==> config.mk <==
export PLATFORM = asap7
export DESIGN_NAME = cache_control_core
export DESIGN_NICKNAME = d
export VERILOG_FILES = /design/src/rtl/cache_control_core.sv
export SDC_FILE = /design/constraint.sdc
export NUM_CORES = 1
export LEC_CHECK = 0
export ABC_CLOCK_PERIOD_IN_PS = 310
export BUFFER_PORTS_ARGS = -buffer_cell BUFx3_ASAP7_75t_R
export CELL_PAD_IN_SITES_DETAIL_PLACEMENT = 2
export CELL_PAD_IN_SITES_GLOBAL_PLACEMENT = 2
export CORE_AREA = 1 1 5.2 5.4
export CORNER = TC
export CTS_CLUSTER_DIAMETER = 10
export DETAILED_ROUTE_END_ITERATION = 16
export DIE_AREA = 0 0 6.2 6.4
export PLACE_DENSITY = 0.84
export SYNTH_ARGS = -nofsm -noshare
export SYNTH_HDL_FRONTEND = slang
export SYNTH_SLANG_ARGS = --single-unit
==> constraint.sdc <==
# times in ps, capacitances in fF
create_clock -name clk -period 310 [get_ports clk]
set_input_delay 0 -clock clk [delete_from_list [all_inputs] [get_ports clk]]
set_output_delay 0 -clock clk [all_outputs]
set_load 2 [all_outputs]
==> src/rtl/cache_control_core.sv <==
`default_nettype none
// ============================================================================
// Module   : cache_control_core
// Purpose  : Sequencing FSM for one set-associative cache level (hit path,
//            victim writeback, line fill). Optional counters: CACHE_PERF_CNT_EN
// Revision : 1.0
// ============================================================================
module cache_control_core #(
    parameter int CNT_W = 32
) (
    input  logic             clk,
    input  logic             rst,
    input  logic             upstream_read,
    input  logic             upstream_write,
    output logic             upstream_resp,
    output logic             downstream_read,
    output logic             downstream_write,
    input  logic             downstream_resp,
    input  logic             hit,
    input  logic             valid,
    input  logic             dirty,
    output logic             cache_read,
    output logic             cache_load_en,
    output logic             downstream_address_sel,
    output logic             ld_wb,
    output logic             ld_LRU,
    output logic             new_dirty
`ifdef CACHE_PERF_CNT_EN
    ,
    output logic [CNT_W-1:0] hit_count,
    output logic [CNT_W-1:0] miss_count,
    output logic [CNT_W-1:0] wb_count
`endif
);

    typedef enum logic [2:0] {
        S_IDLE   = 3'd0,
        S_CHECK  = 3'd1,
        S_WB     = 3'd2,
        S_FILL   = 3'd3,
        S_REFILL = 3'd4
    } state_t;

    state_t state_q;
    state_t state_d;

    logic w_req;
    logic w_is_write;

    // Both request lines high is treated as a write.
    assign w_req      = upstream_read | upstream_write;
    assign w_is_write = upstream_write;

    always_comb begin
        state_d                = state_q;
        upstream_resp          = 1'b0;
        downstream_read        = 1'b0;
        downstream_write       = 1'b0;
        cache_read             = 1'b1;
        cache_load_en          = 1'b0;
        downstream_address_sel = 1'b0;
        ld_wb                  = 1'b0;
        ld_LRU                 = 1'b0;
        new_dirty              = 1'b0;
        case (state_q)
            S_IDLE: begin
                if (w_req) state_d = S_CHECK;
            end
            S_CHECK: begin
                if (!w_req) begin
                    state_d = S_IDLE;
                end else if (hit) begin
                    upstream_resp = 1'b1;
                    ld_LRU        = 1'b1;
                    cache_load_en = w_is_write;
                    new_dirty     = w_is_write;
                    state_d       = S_IDLE;
                end else if (valid && dirty) begin
                    ld_wb   = 1'b1;
                    state_d = S_WB;
                end else begin
                    state_d = S_FILL;
                end
            end
            S_WB: begin
                downstream_write       = 1'b1;
                downstream_address_sel = 1'b1;
                if (downstream_resp) state_d = S_FILL;
            end
            S_FILL: begin
                downstream_read = 1'b1;
                if (downstream_resp) begin
                    // Install clean; a write sets dirty on the re-check hit.
                    cache_load_en = 1'b1;
                    new_dirty     = 1'b0;
                    state_d       = S_REFILL;
                end
            end
            S_REFILL: begin
                state_d = S_CHECK;
            end
            default: begin
                state_d = S_IDLE;
            end
        endcase
    end

    always_ff @(posedge clk) begin
        if (rst) begin
            state_q <= S_IDLE;
        end else begin
            state_q <= state_d;
        end
    end

`ifdef CACHE_PERF_CNT_EN
    logic             fill_seen_q;
    logic [CNT_W-1:0] hit_count_q;
    logic [CNT_W-1:0] miss_count_q;
    logic [CNT_W-1:0] wb_count_q;
    logic             w_hit_evt;
    logic             w_miss_evt;

    // Re-check hits after a fill belong to the miss, not to the hit count.
    assign w_hit_evt  = (state_q == S_CHECK) && w_req && hit && !fill_seen_q;
    assign w_miss_evt = (state_q == S_CHECK) && w_req && !hit;

    always_ff @(posedge clk) begin
        if (rst) begin
            fill_seen_q  <= 1'b0;
            hit_count_q  <= '0;
            miss_count_q <= '0;
            wb_count_q   <= '0;
        end else begin
            if (state_q == S_FILL) begin
                fill_seen_q <= 1'b1;
            end else if (state_q == S_IDLE) begin
                fill_seen_q <= 1'b0;
            end
            if (w_hit_evt && !(&hit_count_q)) begin
                hit_count_q <= hit_count_q + CNT_W'(1);
            end
            if (w_miss_evt && !(&miss_count_q)) begin
                miss_count_q <= miss_count_q + CNT_W'(1);
            end
            if (ld_wb && !(&wb_count_q)) begin
                wb_count_q <= wb_count_q + CNT_W'(1);
            end
        end
    end

    assign hit_count  = hit_count_q;
    assign miss_count = miss_count_q;
    assign wb_count   = wb_count_q;
`else
    logic w_unused_cnt_w;
    assign w_unused_cnt_w = (CNT_W > 0);
`endif

endmodule
`default_nettype wire

==> qor.csv, run 1 <==
stage;metric;value;unit
status;outcome;finished clean;
sta;maxSlewViolCount;0;
sta;max_slew.worst_pin.slew;72.8;ps
placement;placed_cell_area;5.89;um^2
global_routing;grt_max_degree;8;
clock_network;postCtsHoldBufs;4;
yosys;seq_area_frac_synth;22.6;%
clock_network;cts.sinks;3;
critical_path;cp_slowest_cell;DFFHQNx1;
clock_network;cts_setup_buffers;0;
detailed_routing;vias;386;
pwr;switching_share;30.5;%
pwr;pwr-share-seq;29.9;%
pwr;power_density;7450;mW/mm^2
layout;stdcell_area;6.47;um^2
layout;drive_above_1_share;60.0;%
detailed_routing;drt-wirelength-per-cell;1.32;um
placement;portBuffers;15;
pwr;share_comb_of_total_power;29.5;%
critical_path;critPathKind;register to output port;
global_routing;overflow;0;
detailed_routing;ant_nets;0;
yosys;ys_ff_latch;3;
placement;finalWeightedCongestion;0.477;
floorplan;rows;16;
yosys;synthCells;35;
critical_path;cpPeakStageDelay;75;ps
critical_path;arrival;219;ps
layout;nNetsFinal;64;
layout;largest_reg_flops;3;
clock_network;cts_made_buffers;3;
sta;max_slew_margin;77.2;%
layout;top_regs;state_q x3;
placement;post-place-cells;79;
pwr;intPower;33.5;uW
sta;setup_viol;0;
placement;hpwl;93.1;um
hold_path;holdCritPathClass;primary input to register;
sta;fin_skew;1.90;ps
critical_path;path_max_fanout;7;
layout;diodes;0;
pwr;p_clk_share;40.5;%
yosys;synth_cell_types;19;
clock_network;clk_latency;36;ps
detailed_routing;route.detailed.drc;0;
critical_path;crit_family;flip-flops;
critical_path;start_kind;register;
detailed_routing;avgViaCountPerCell;4.44;
floorplan;ioPinCount;17;
detailed_routing;drtIter0Drc;4;
sta;setup_tns;0;ps
clock_network;cts_root_buf;BUFx2;
flow_run;max_cap_viol_count;0;
layout;layoutNonFillerInstCount;87;
floorplan;die_height;6.40;um
floorplan;fp.dieArea;39.7;um^2
critical_path;path_cells;INVx2, AND5x1, AND2x2, BUFx3;
critical_path;path_buf_inv;2;
clock_network;clock_path_buffers;2;
detailed_routing;routed_wl;115;um
critical_path;end_kind;output port;
layout;fillCellCount;122;
floorplan;coreArea;18.0;um^2
pwr;p_switching;14.7;uW
clock_network;cts_tree;built;
floorplan;die_w;6.20;um
sta;rsz0062_at_grt;false;
layout;regMostFlops;state_q;
pwr;peakVddDrop;1960;uV
layout;area_growth;67.5;%
pwr;leakagePower;5.83;nW
sta;period_share;70.5;%
yosys;syn_nets;43;
detailed_routing;dr.pass1.iters;2;
yosys;synth-warning-count;1;
global_routing;grt_usage;4.13;%
clock_network;cts_resized;0;
layout;layout_commonest_cell;BUFx3;
clock_network;clk_pin_slew;11;ps
yosys;syn_area;3.86;um^2
global_routing;grt_first_pass_wirelength;180;um
critical_path;critPathRequiredTime;310;ps
sta;finalHoldViolCount;0;
sta;max_freq;4570;MHz
clock_network;htree_levels;1;
sta;finalCriticalPeriod;219;ps
layout;layout_common_cells;BUFx3, BUFx2, AND3x1;
yosys;syn_area_per_cell;0.110;um^2
floorplan;start_util;21.5;%
global_routing;grt_pass1_vias;411;
[synth_stat cells (all sizes together)]
cell type,count,area [um^2]
AOI211,1,0.175
TIEHI,1,0.0437
AND2,3,0.262
BUF,3,0.219
OR2,1,0.0875
AND5,1,0.117
AO32,1,0.117
NAND2,1,0.146
NOR2,3,0.262
OR5,1,0.117
OAI22,1,0.146
AND3,6,0.642
INV,5,0.248
AO21,1,0.0875
DFFHQN,3,0.875
OA211,2,0.233
OR3,1,0.0875
[kinds of logic (layout without fill, tap and decap cells)]
family,Yosys count,in the layout,synth area share (%)
buffers and inverters,8,28,12.1
AO/OA/AOI/OAI,6,6,19.6
flip-flops,3,3,22.6
AND/OR/NAND/NOR,17,17,44.5
other,1,1,1.13
[power by group through the flow]
stage | sequential, mW | clock (mW) | combinational [mW]
after floorplan | 0.0144 | 0 | 0.00866
after global placement | 0.0146 | 0 | 0.0136
after detailed placement | 0.0147 | 0 | 0.0137
after CTS | 0.0145 | 0.0198 | 0.0144
after global routing | 0.0145 | 0.0209 | 0.0150
final | 0.0144 | 0.0195 | 0.0142
[through the flow]
stage,power [mW],utilization [%],hold slack [ps],setup slack [ps]
floorplan,0.0231,-,1.85,133
global placement,0.0282,32.8,22.1,122
detailed placement,0.0284,32.8,22.3,120
CTS,0.0488,36.0,2.05,88.4
global route,0.0504,36.0,2.15,83.9
finish,0.0482,36.0,2.57,91.4
[metal layers]
metal	GRT usage (%)	up-vias	wire length (um)
M1	-	159	-
M2	6.21	196	38
M3	7.70	22	54
M4	2.38	9	13
M5	4.21	0	8
M6	0	0	0
M7	0	-	0
[worst reg2reg max path, delay by kind of cell, from the launching register on]
family / cells / stage delay, ps
flip-flops: 1 / 75
AND/OR/NAND/NOR: 1 / 45
AO/OA/AOI/OAI: 1 / 30
buffers and inverters: 1 / 22
[final cells by class]
class | instances | area, um^2 | share of cell area (%)
multi-input combinational | 23 | 2.48 | 38.3
timing repair buffer | 19 | 1.60 | 24.8
tap | 32 | 0.933 | 14.4
sequential | 3 | 0.875 | 13.5
clock buffer | 4 | 0.292 | 4.50
inverter | 5 | 0.248 | 3.83
tie | 1 | 0.0437 | 0.676
[path summary, 6_finish.rpt]
check / startpoint / to / slack, ps / cells after the start
max: state_q[0] / ld_wb / 91 / 4
min: hit / state_q[0] / 3 / 3
max reg2reg: state_q[0] / state_q[1] / 124 / 3
min reg2reg: state_q[1] / state_q[0] / 93 / 2
Note: power is estimated with default switching activity, not from simulation.
==> run 2, diff against run 1 <==
--- a/config.mk
+++ b/config.mk
@@ -5,7 +5,7 @@
 export SDC_FILE = /design/constraint.sdc
 export NUM_CORES = 1
 export LEC_CHECK = 0
-export ABC_CLOCK_PERIOD_IN_PS = 310
+export ABC_CLOCK_PERIOD_IN_PS = 228
 export BUFFER_PORTS_ARGS = -buffer_cell BUFx3_ASAP7_75t_R
 export CELL_PAD_IN_SITES_DETAIL_PLACEMENT = 2
 export CELL_PAD_IN_SITES_GLOBAL_PLACEMENT = 2
==> constraint.sdc (replaced) <==
# times in ps, capacitances in fF
create_clock -name clk -period 228 [get_ports clk]
set_input_delay 0 -clock clk [delete_from_list [all_inputs] [get_ports clk]]
set_output_delay 0 -clock clk [all_outputs]
set_load 2 [all_outputs]
==> qor.csv, run 2 (synthesis gave the netlist of run 1 again) <==
stage;metric;value;unit
status;outcome;finished clean;
detailed_routing;avgViaCountPerCell;4.38;
pwr;leakagePower;5.76;nW
global_routing;grt.m3_usage;7.62;%
global_routing;use_m4;3.18;%
detailed_routing;route.detailed.drc;0;
sta;period_share;95.3;%
detailed_routing;dr.pass1.iters;2;
layout;layout_common_cells;BUFx3, BUFx2, AND3x1;
global_routing;grt_pass1_vias;408;
floorplan;rows;16;
sta;finalHoldViolCount;0;
placement;post-place-cells;79;
sta;maxSlewViolCount;0;
sta;setup_viol;0;
layout;layout_commonest_cell;BUFx3;
global_routing;grt_usage;4.05;%
global_routing;grt_max_degree;8;
layout;layoutNonFillerInstCount;86;
hold_path;holdCritPathClass;primary input to register;
clock_network;clk_pin_slew;10;ps
clock_network;cts_made_buffers;3;
placement;portBuffers;15;
layout;regMostFlops;state_q;
clock_network;cts_tree;built;
sta;max_slew.worst_pin.slew;72.2;ps
clock_network;htree_levels;1;
sta;finalCriticalPeriod;217;ps
hold_path;hold_start;hit;
pwr;power_density;10000;mW/mm^2
clock_network;cts.sinks;3;
critical_path;start_kind;register;
global_routing;grt_first_pass_wirelength;182;um
flow_run;max_cap_viol_count;0;
floorplan;fp.dieArea;39.7;um^2
pwr;peakVddDrop;2660;uV
critical_path;crit_start;state_q[0];
layout;top_regs;state_q x3;
floorplan;die_w;6.20;um
placement;finalWeightedCongestion;0.478;
global_routing;use_m2;6.12;%
global_routing;busiest_layer;M3;
critical_path;path_max_fanout;7;
sta;setup_tns;0;ps
detailed_routing;drtIter0Drc;4;
layout;largest_reg_flops;3;
sta;rsz0062_at_grt;false;
sta;fin_skew;1.18;ps
sta;max_freq;4600;MHz
critical_path;arrival;217;ps
placement;hpwl;93.3;um
detailed_routing;drt-wirelength-per-cell;1.30;um
detailed_routing;routed_wl;112;um
floorplan;die_height;6.40;um
floorplan;start_util;21.5;%
global_routing;overflow;0;
detailed_routing;ant_nets;0;
layout;area_growth;65.6;%
critical_path;critPathRequiredTime;228;ps
clock_network;clk_latency;34;ps
floorplan;coreArea;18.0;um^2
layout;drive_above_1_share;59.3;%
critical_path;critPathKind;register to output port;
layout;diodes;0;
detailed_routing;vias;377;
clock_network;clock_path_buffers;2;
critical_path;r2r-start;state_q[0];
clock_network;cts_root_buf;BUFx2;
critical_path;end_kind;output port;
sta;max_slew_margin;77.4;%
floorplan;ioPinCount;17;
layout;nNetsFinal;63;
[run 2: changes by cell type in the layout (fill, tap and decap cells not counted), sizes merged]
cell | previous run | this run
BUF | 23 | 22
[run 2: path summary, 6_finish.rpt]
check | end | slack (ps) | cells after the start
worst max-delay path | ld_wb | 11 | 4
worst min-delay path | state_q[0] | 5 | 3
worst max register to register | state_q[1] | 43 | 3
worst min register to register | state_q[0] | 94 | 2
[run 2: worst max-delay path, stage by stage (launching register included)]
cell and delay [ps]:
DFFHQNx1 74, INVx2 22, AND5x1 45, AND2x2 23
BUFx3 18
[run 2: where the power goes]
group / switching (mW) / total (mW) / leakage (nW) / internal, mW
Clock: 0.00791 / 0.0254 / 0.273 / 0.0174
Sequential: 0.00241 / 0.0196 / 0.669 / 0.0172
Combinational: 0.00853 / 0.0192 / 4.82 / 0.0107
Total: 0.0189 / 0.0642 / 5.76 / 0.0453
[run 2: final cells by class]
class | count | area [um^2]
clock buffers | 4 | 0.292
fillers | 122 | 11.6
inverters | 5 | 0.248
multi-input cells | 23 | 2.48
flip-flops and latches | 3 | 0.875
well taps | 32 | 0.933
tie cells | 1 | 0.0437
repair buffers | 18 | 1.53
[run 2: what timing repair did]
item | 4_1_cts | 5_1_grt
endpoints found under the setup margin | 0 | 0
endpoints found under the hold margin | 2 | 0
hold buffers | 3 | 0
setup buffers | 0 | 0
gates resized for setup | 0 | 0
[run 2: routing by layer]
layer / part of all wire (%) / wire length, um / up-vias
M1: - / - / 157
M2: 31 / 35 / 191
M3: 47 / 53 / 22
M4: 13 / 15 / 7
M5: 6.3 / 7 / 0
M6: 0 / 0 / 0
M7: 0 / 0 / -
[run 2: stage by stage]
| step | hold slack, ps | util, % | worst slack, ps | instance area [um^2] | power [mW] |
|---|---|---|---|---|---|
| 5_1_grt | 5.37 | 35.6 | 3.58 | 6.40 | 0.0675 |
| 6_report | 4.93 | 35.6 | 10.7 | 6.40 | 0.0642 |
| 2_1_floorplan | 1.85 | - | 51.1 | 3.86 | 0.0314 |
| 4_1_cts | 4.80 | 35.6 | 10.2 | 6.40 | 0.0649 |
| 3_5_place_dp | 22.8 | 32.8 | 40.8 | 5.89 | 0.0387 |
| 3_3_place_gp | 22.1 | 32.8 | 40.5 | 5.89 | 0.0384 |
==> run 3, diff against run 2 <==
--- a/config.mk
+++ b/config.mk
@@ -7,6 +7,7 @@
 export LEC_CHECK = 0
 export ABC_CLOCK_PERIOD_IN_PS = 228
 export BUFFER_PORTS_ARGS = -buffer_cell BUFx3_ASAP7_75t_R
+export CAP_MARGIN = 40
 export CELL_PAD_IN_SITES_DETAIL_PLACEMENT = 2
 export CELL_PAD_IN_SITES_GLOBAL_PLACEMENT = 2
 export CORE_AREA = 1 1 5.2 5.4
@@ -14,6 +15,8 @@
 export CTS_CLUSTER_DIAMETER = 10
 export DETAILED_ROUTE_END_ITERATION = 16
 export DIE_AREA = 0 0 6.2 6.4
+export GPL_ROUTABILITY_DRIVEN = 1
+export MAX_ROUTING_LAYER = M5
 export PLACE_DENSITY = 0.84
 export SYNTH_ARGS = -nofsm -noshare
 export SYNTH_HDL_FRONTEND = slang
==> qor.csv, run 3 (synthesis gave the netlist of run 1 again) <==
stage;metric;value;unit
sta;max_slew.worst_pin.slew;71.8;ps
sta;finalCriticalPeriod;217;ps
detailed_routing;vias;386;
detailed_routing;drtIter0Drc;7;
layout;final-seq-area;0.875;um^2
layout;regMostFlops;state_q;
critical_path;ff2ff_path_depth;3;
hold_path;holdCritPathClass;primary input to register;
sta;finalHoldViolCount;0;
flow_run;max_cap_viol_count;0;
floorplan;fp.dieArea;39.7;um^2
clock_network;clk_pin_slew;9;ps
sta;fin_skew;1.25;ps
clock_network;cts_setup_buffers;0;
layout;multiInputGateArea;2.48;um^2
critical_path;path_cells;NAND2x2, NOR2x1, AO32x1, BUFx3;
clock_network;clock_path_buffers;2;
critical_path;critPathCapture;cache_load_en;
layout;diodes;0;
floorplan;die_height;6.40;um
critical_path;cp.depth;4;
sta;setup_tns;0;ps
clock_network;htree_levels;1;
placement;hpwl;88.6;um
floorplan;die_w;6.20;um
critical_path;arrival;217;ps
pwr;peakVddDrop;1880;uV
layout;largest_reg_flops;3;
critical_path;critPathRequiredTime;228;ps
critical_path;cpPeakStageDelay;76;ps
critical_path;cp_slowest_cell;DFFHQNx1;
detailed_routing;routed_wl;111;um
pwr;power_density;10100;mW/mm^2
clock_network;cts_resized;0;
global_routing;overflow;0;
layout;layout_common_cells;BUFx3, BUFx2, AND3x1;
status;outcome;finished clean;
detailed_routing;route.detailed.drc;0;
critical_path;r2r-start;state_q[0];
critical_path;rr_endpoint;state_q[1];
placement;placed_cell_area;5.89;um^2
sta;setup_viol;0;
layout;stdcell_area;6.40;um^2
clock_network;cts.sinks;3;
layout;drive_above_1_share;59.3;%
sta;whs;4.35;ps
sta;period_share;95.0;%
clock_network;clk_latency;35;ps
critical_path;path_max_fanout;6;
critical_path;start_kind;register;
placement;portBuffers;15;
critical_path;end_kind;output port;
global_routing;grt_first_pass_wirelength;180;um
critical_path;path_buf_inv;1;
clock_network;cts_tree;built;
critical_path;crit_start;state_q[1];
clock_network;cts_made_buffers;3;
detailed_routing;ant_nets;0;
detailed_routing;avgViaCountPerCell;4.49;
sta;max_slew_margin;77.6;%
layout;area_growth;65.6;%
layout;nNetsFinal;63;
layout;layout_commonest_cell;BUFx3;
floorplan;rows;16;
sta;max_freq;4620;MHz
sta;maxSlewViolCount;0;
floorplan;coreArea;18.0;um^2
placement;finalWeightedCongestion;0.525;
clock_network;cts_root_buf;BUFx2;
sta;rsz0062_at_grt;false;
detailed_routing;dr.pass1.iters;2;
floorplan;ioPinCount;17;
floorplan;start_util;21.5;%
critical_path;crit_family;flip-flops;
global_routing;grt_max_degree;8;
critical_path;r2r_slack;45;ps
critical_path;critPathKind;register to output port;
pwr;leakagePower;5.76;nW
layout;top_regs;state_q x3;
detailed_routing;drt-wirelength-per-cell;1.29;um
global_routing;grt_pass1_vias;410;
layout;fillCellCount;121;
global_routing;grt_usage;5.31;%
## run 3: cell counts in the layout (fill, tap and decap cells not counted)
Identical to the previous run, type by type.
## run 3: area by class of cell
class | instances | area share (%)
Multi-Input combinational cell | 23 | 38.7
Inverter | 5 | 3.87
Timing Repair Buffer | 18 | 23.9
Tie cell | 1 | 0.683
Tap cell | 32 | 14.6
Clock buffer | 4 | 4.56
Sequential cell | 3 | 13.7
## run 3: how the worst min path moves through the flow
stage	startpoint	to	slack [ps]	depth (start not counted)
after floorplan	downstream_resp	state_q[2]	2	1
after global placement	downstream_resp	state_q[2]	22	2
after detailed placement	downstream_resp	state_q[2]	23	2
after CTS	hit	state_q[0]	4	3
after global routing	hit	state_q[0]	4	3
final	hit	state_q[0]	4	3
## run 3: worst reg2reg max path, delay by kind of cell (launching register included)
family | cells | stage delay [ps]
compound gates | 1 | 29
flops | 1 | 74
simple gates | 1 | 45
buf+inv | 1 | 22
## run 3: where the power goes
group          total, mW  switching (mW)  internal [mW]
Clock             0.0256         0.00815         0.0174
Combinational     0.0191         0.00849         0.0107
Sequential        0.0196         0.00240         0.0172
Total             0.0644          0.0190         0.0453
## run 3: stage by stage
step	power [mW]	util [%]	instances	worst slack (ps)
2_1_floorplan	0.0314	-	35	51.1
5_1_grt	0.0675	35.6	86	2.33
6_report	0.0644	35.6	86	11.4
3_3_place_gp	0.0384	32.8	79	40.4
3_5_place_dp	0.0386	32.8	79	40.3
4_1_cts	0.0651	35.6	86	10.5
## run 3: repair_timing
action	CTS	global route
hold buffers	3	0
setup endpoints to repair	0	0
hold endpoints to repair	2	0
## run 3: routing by layer
layer / GRT usage [%] / routed length [um] / up-vias
M3: 6.98 / 51 / 21
M2: 6.95 / 40 / 201
M7: - / 0 / -
M5: 4.32 / 8 / 0
M4: 2.16 / 10 / 7
M6: - / 0 / 0
M1: - / - / 157
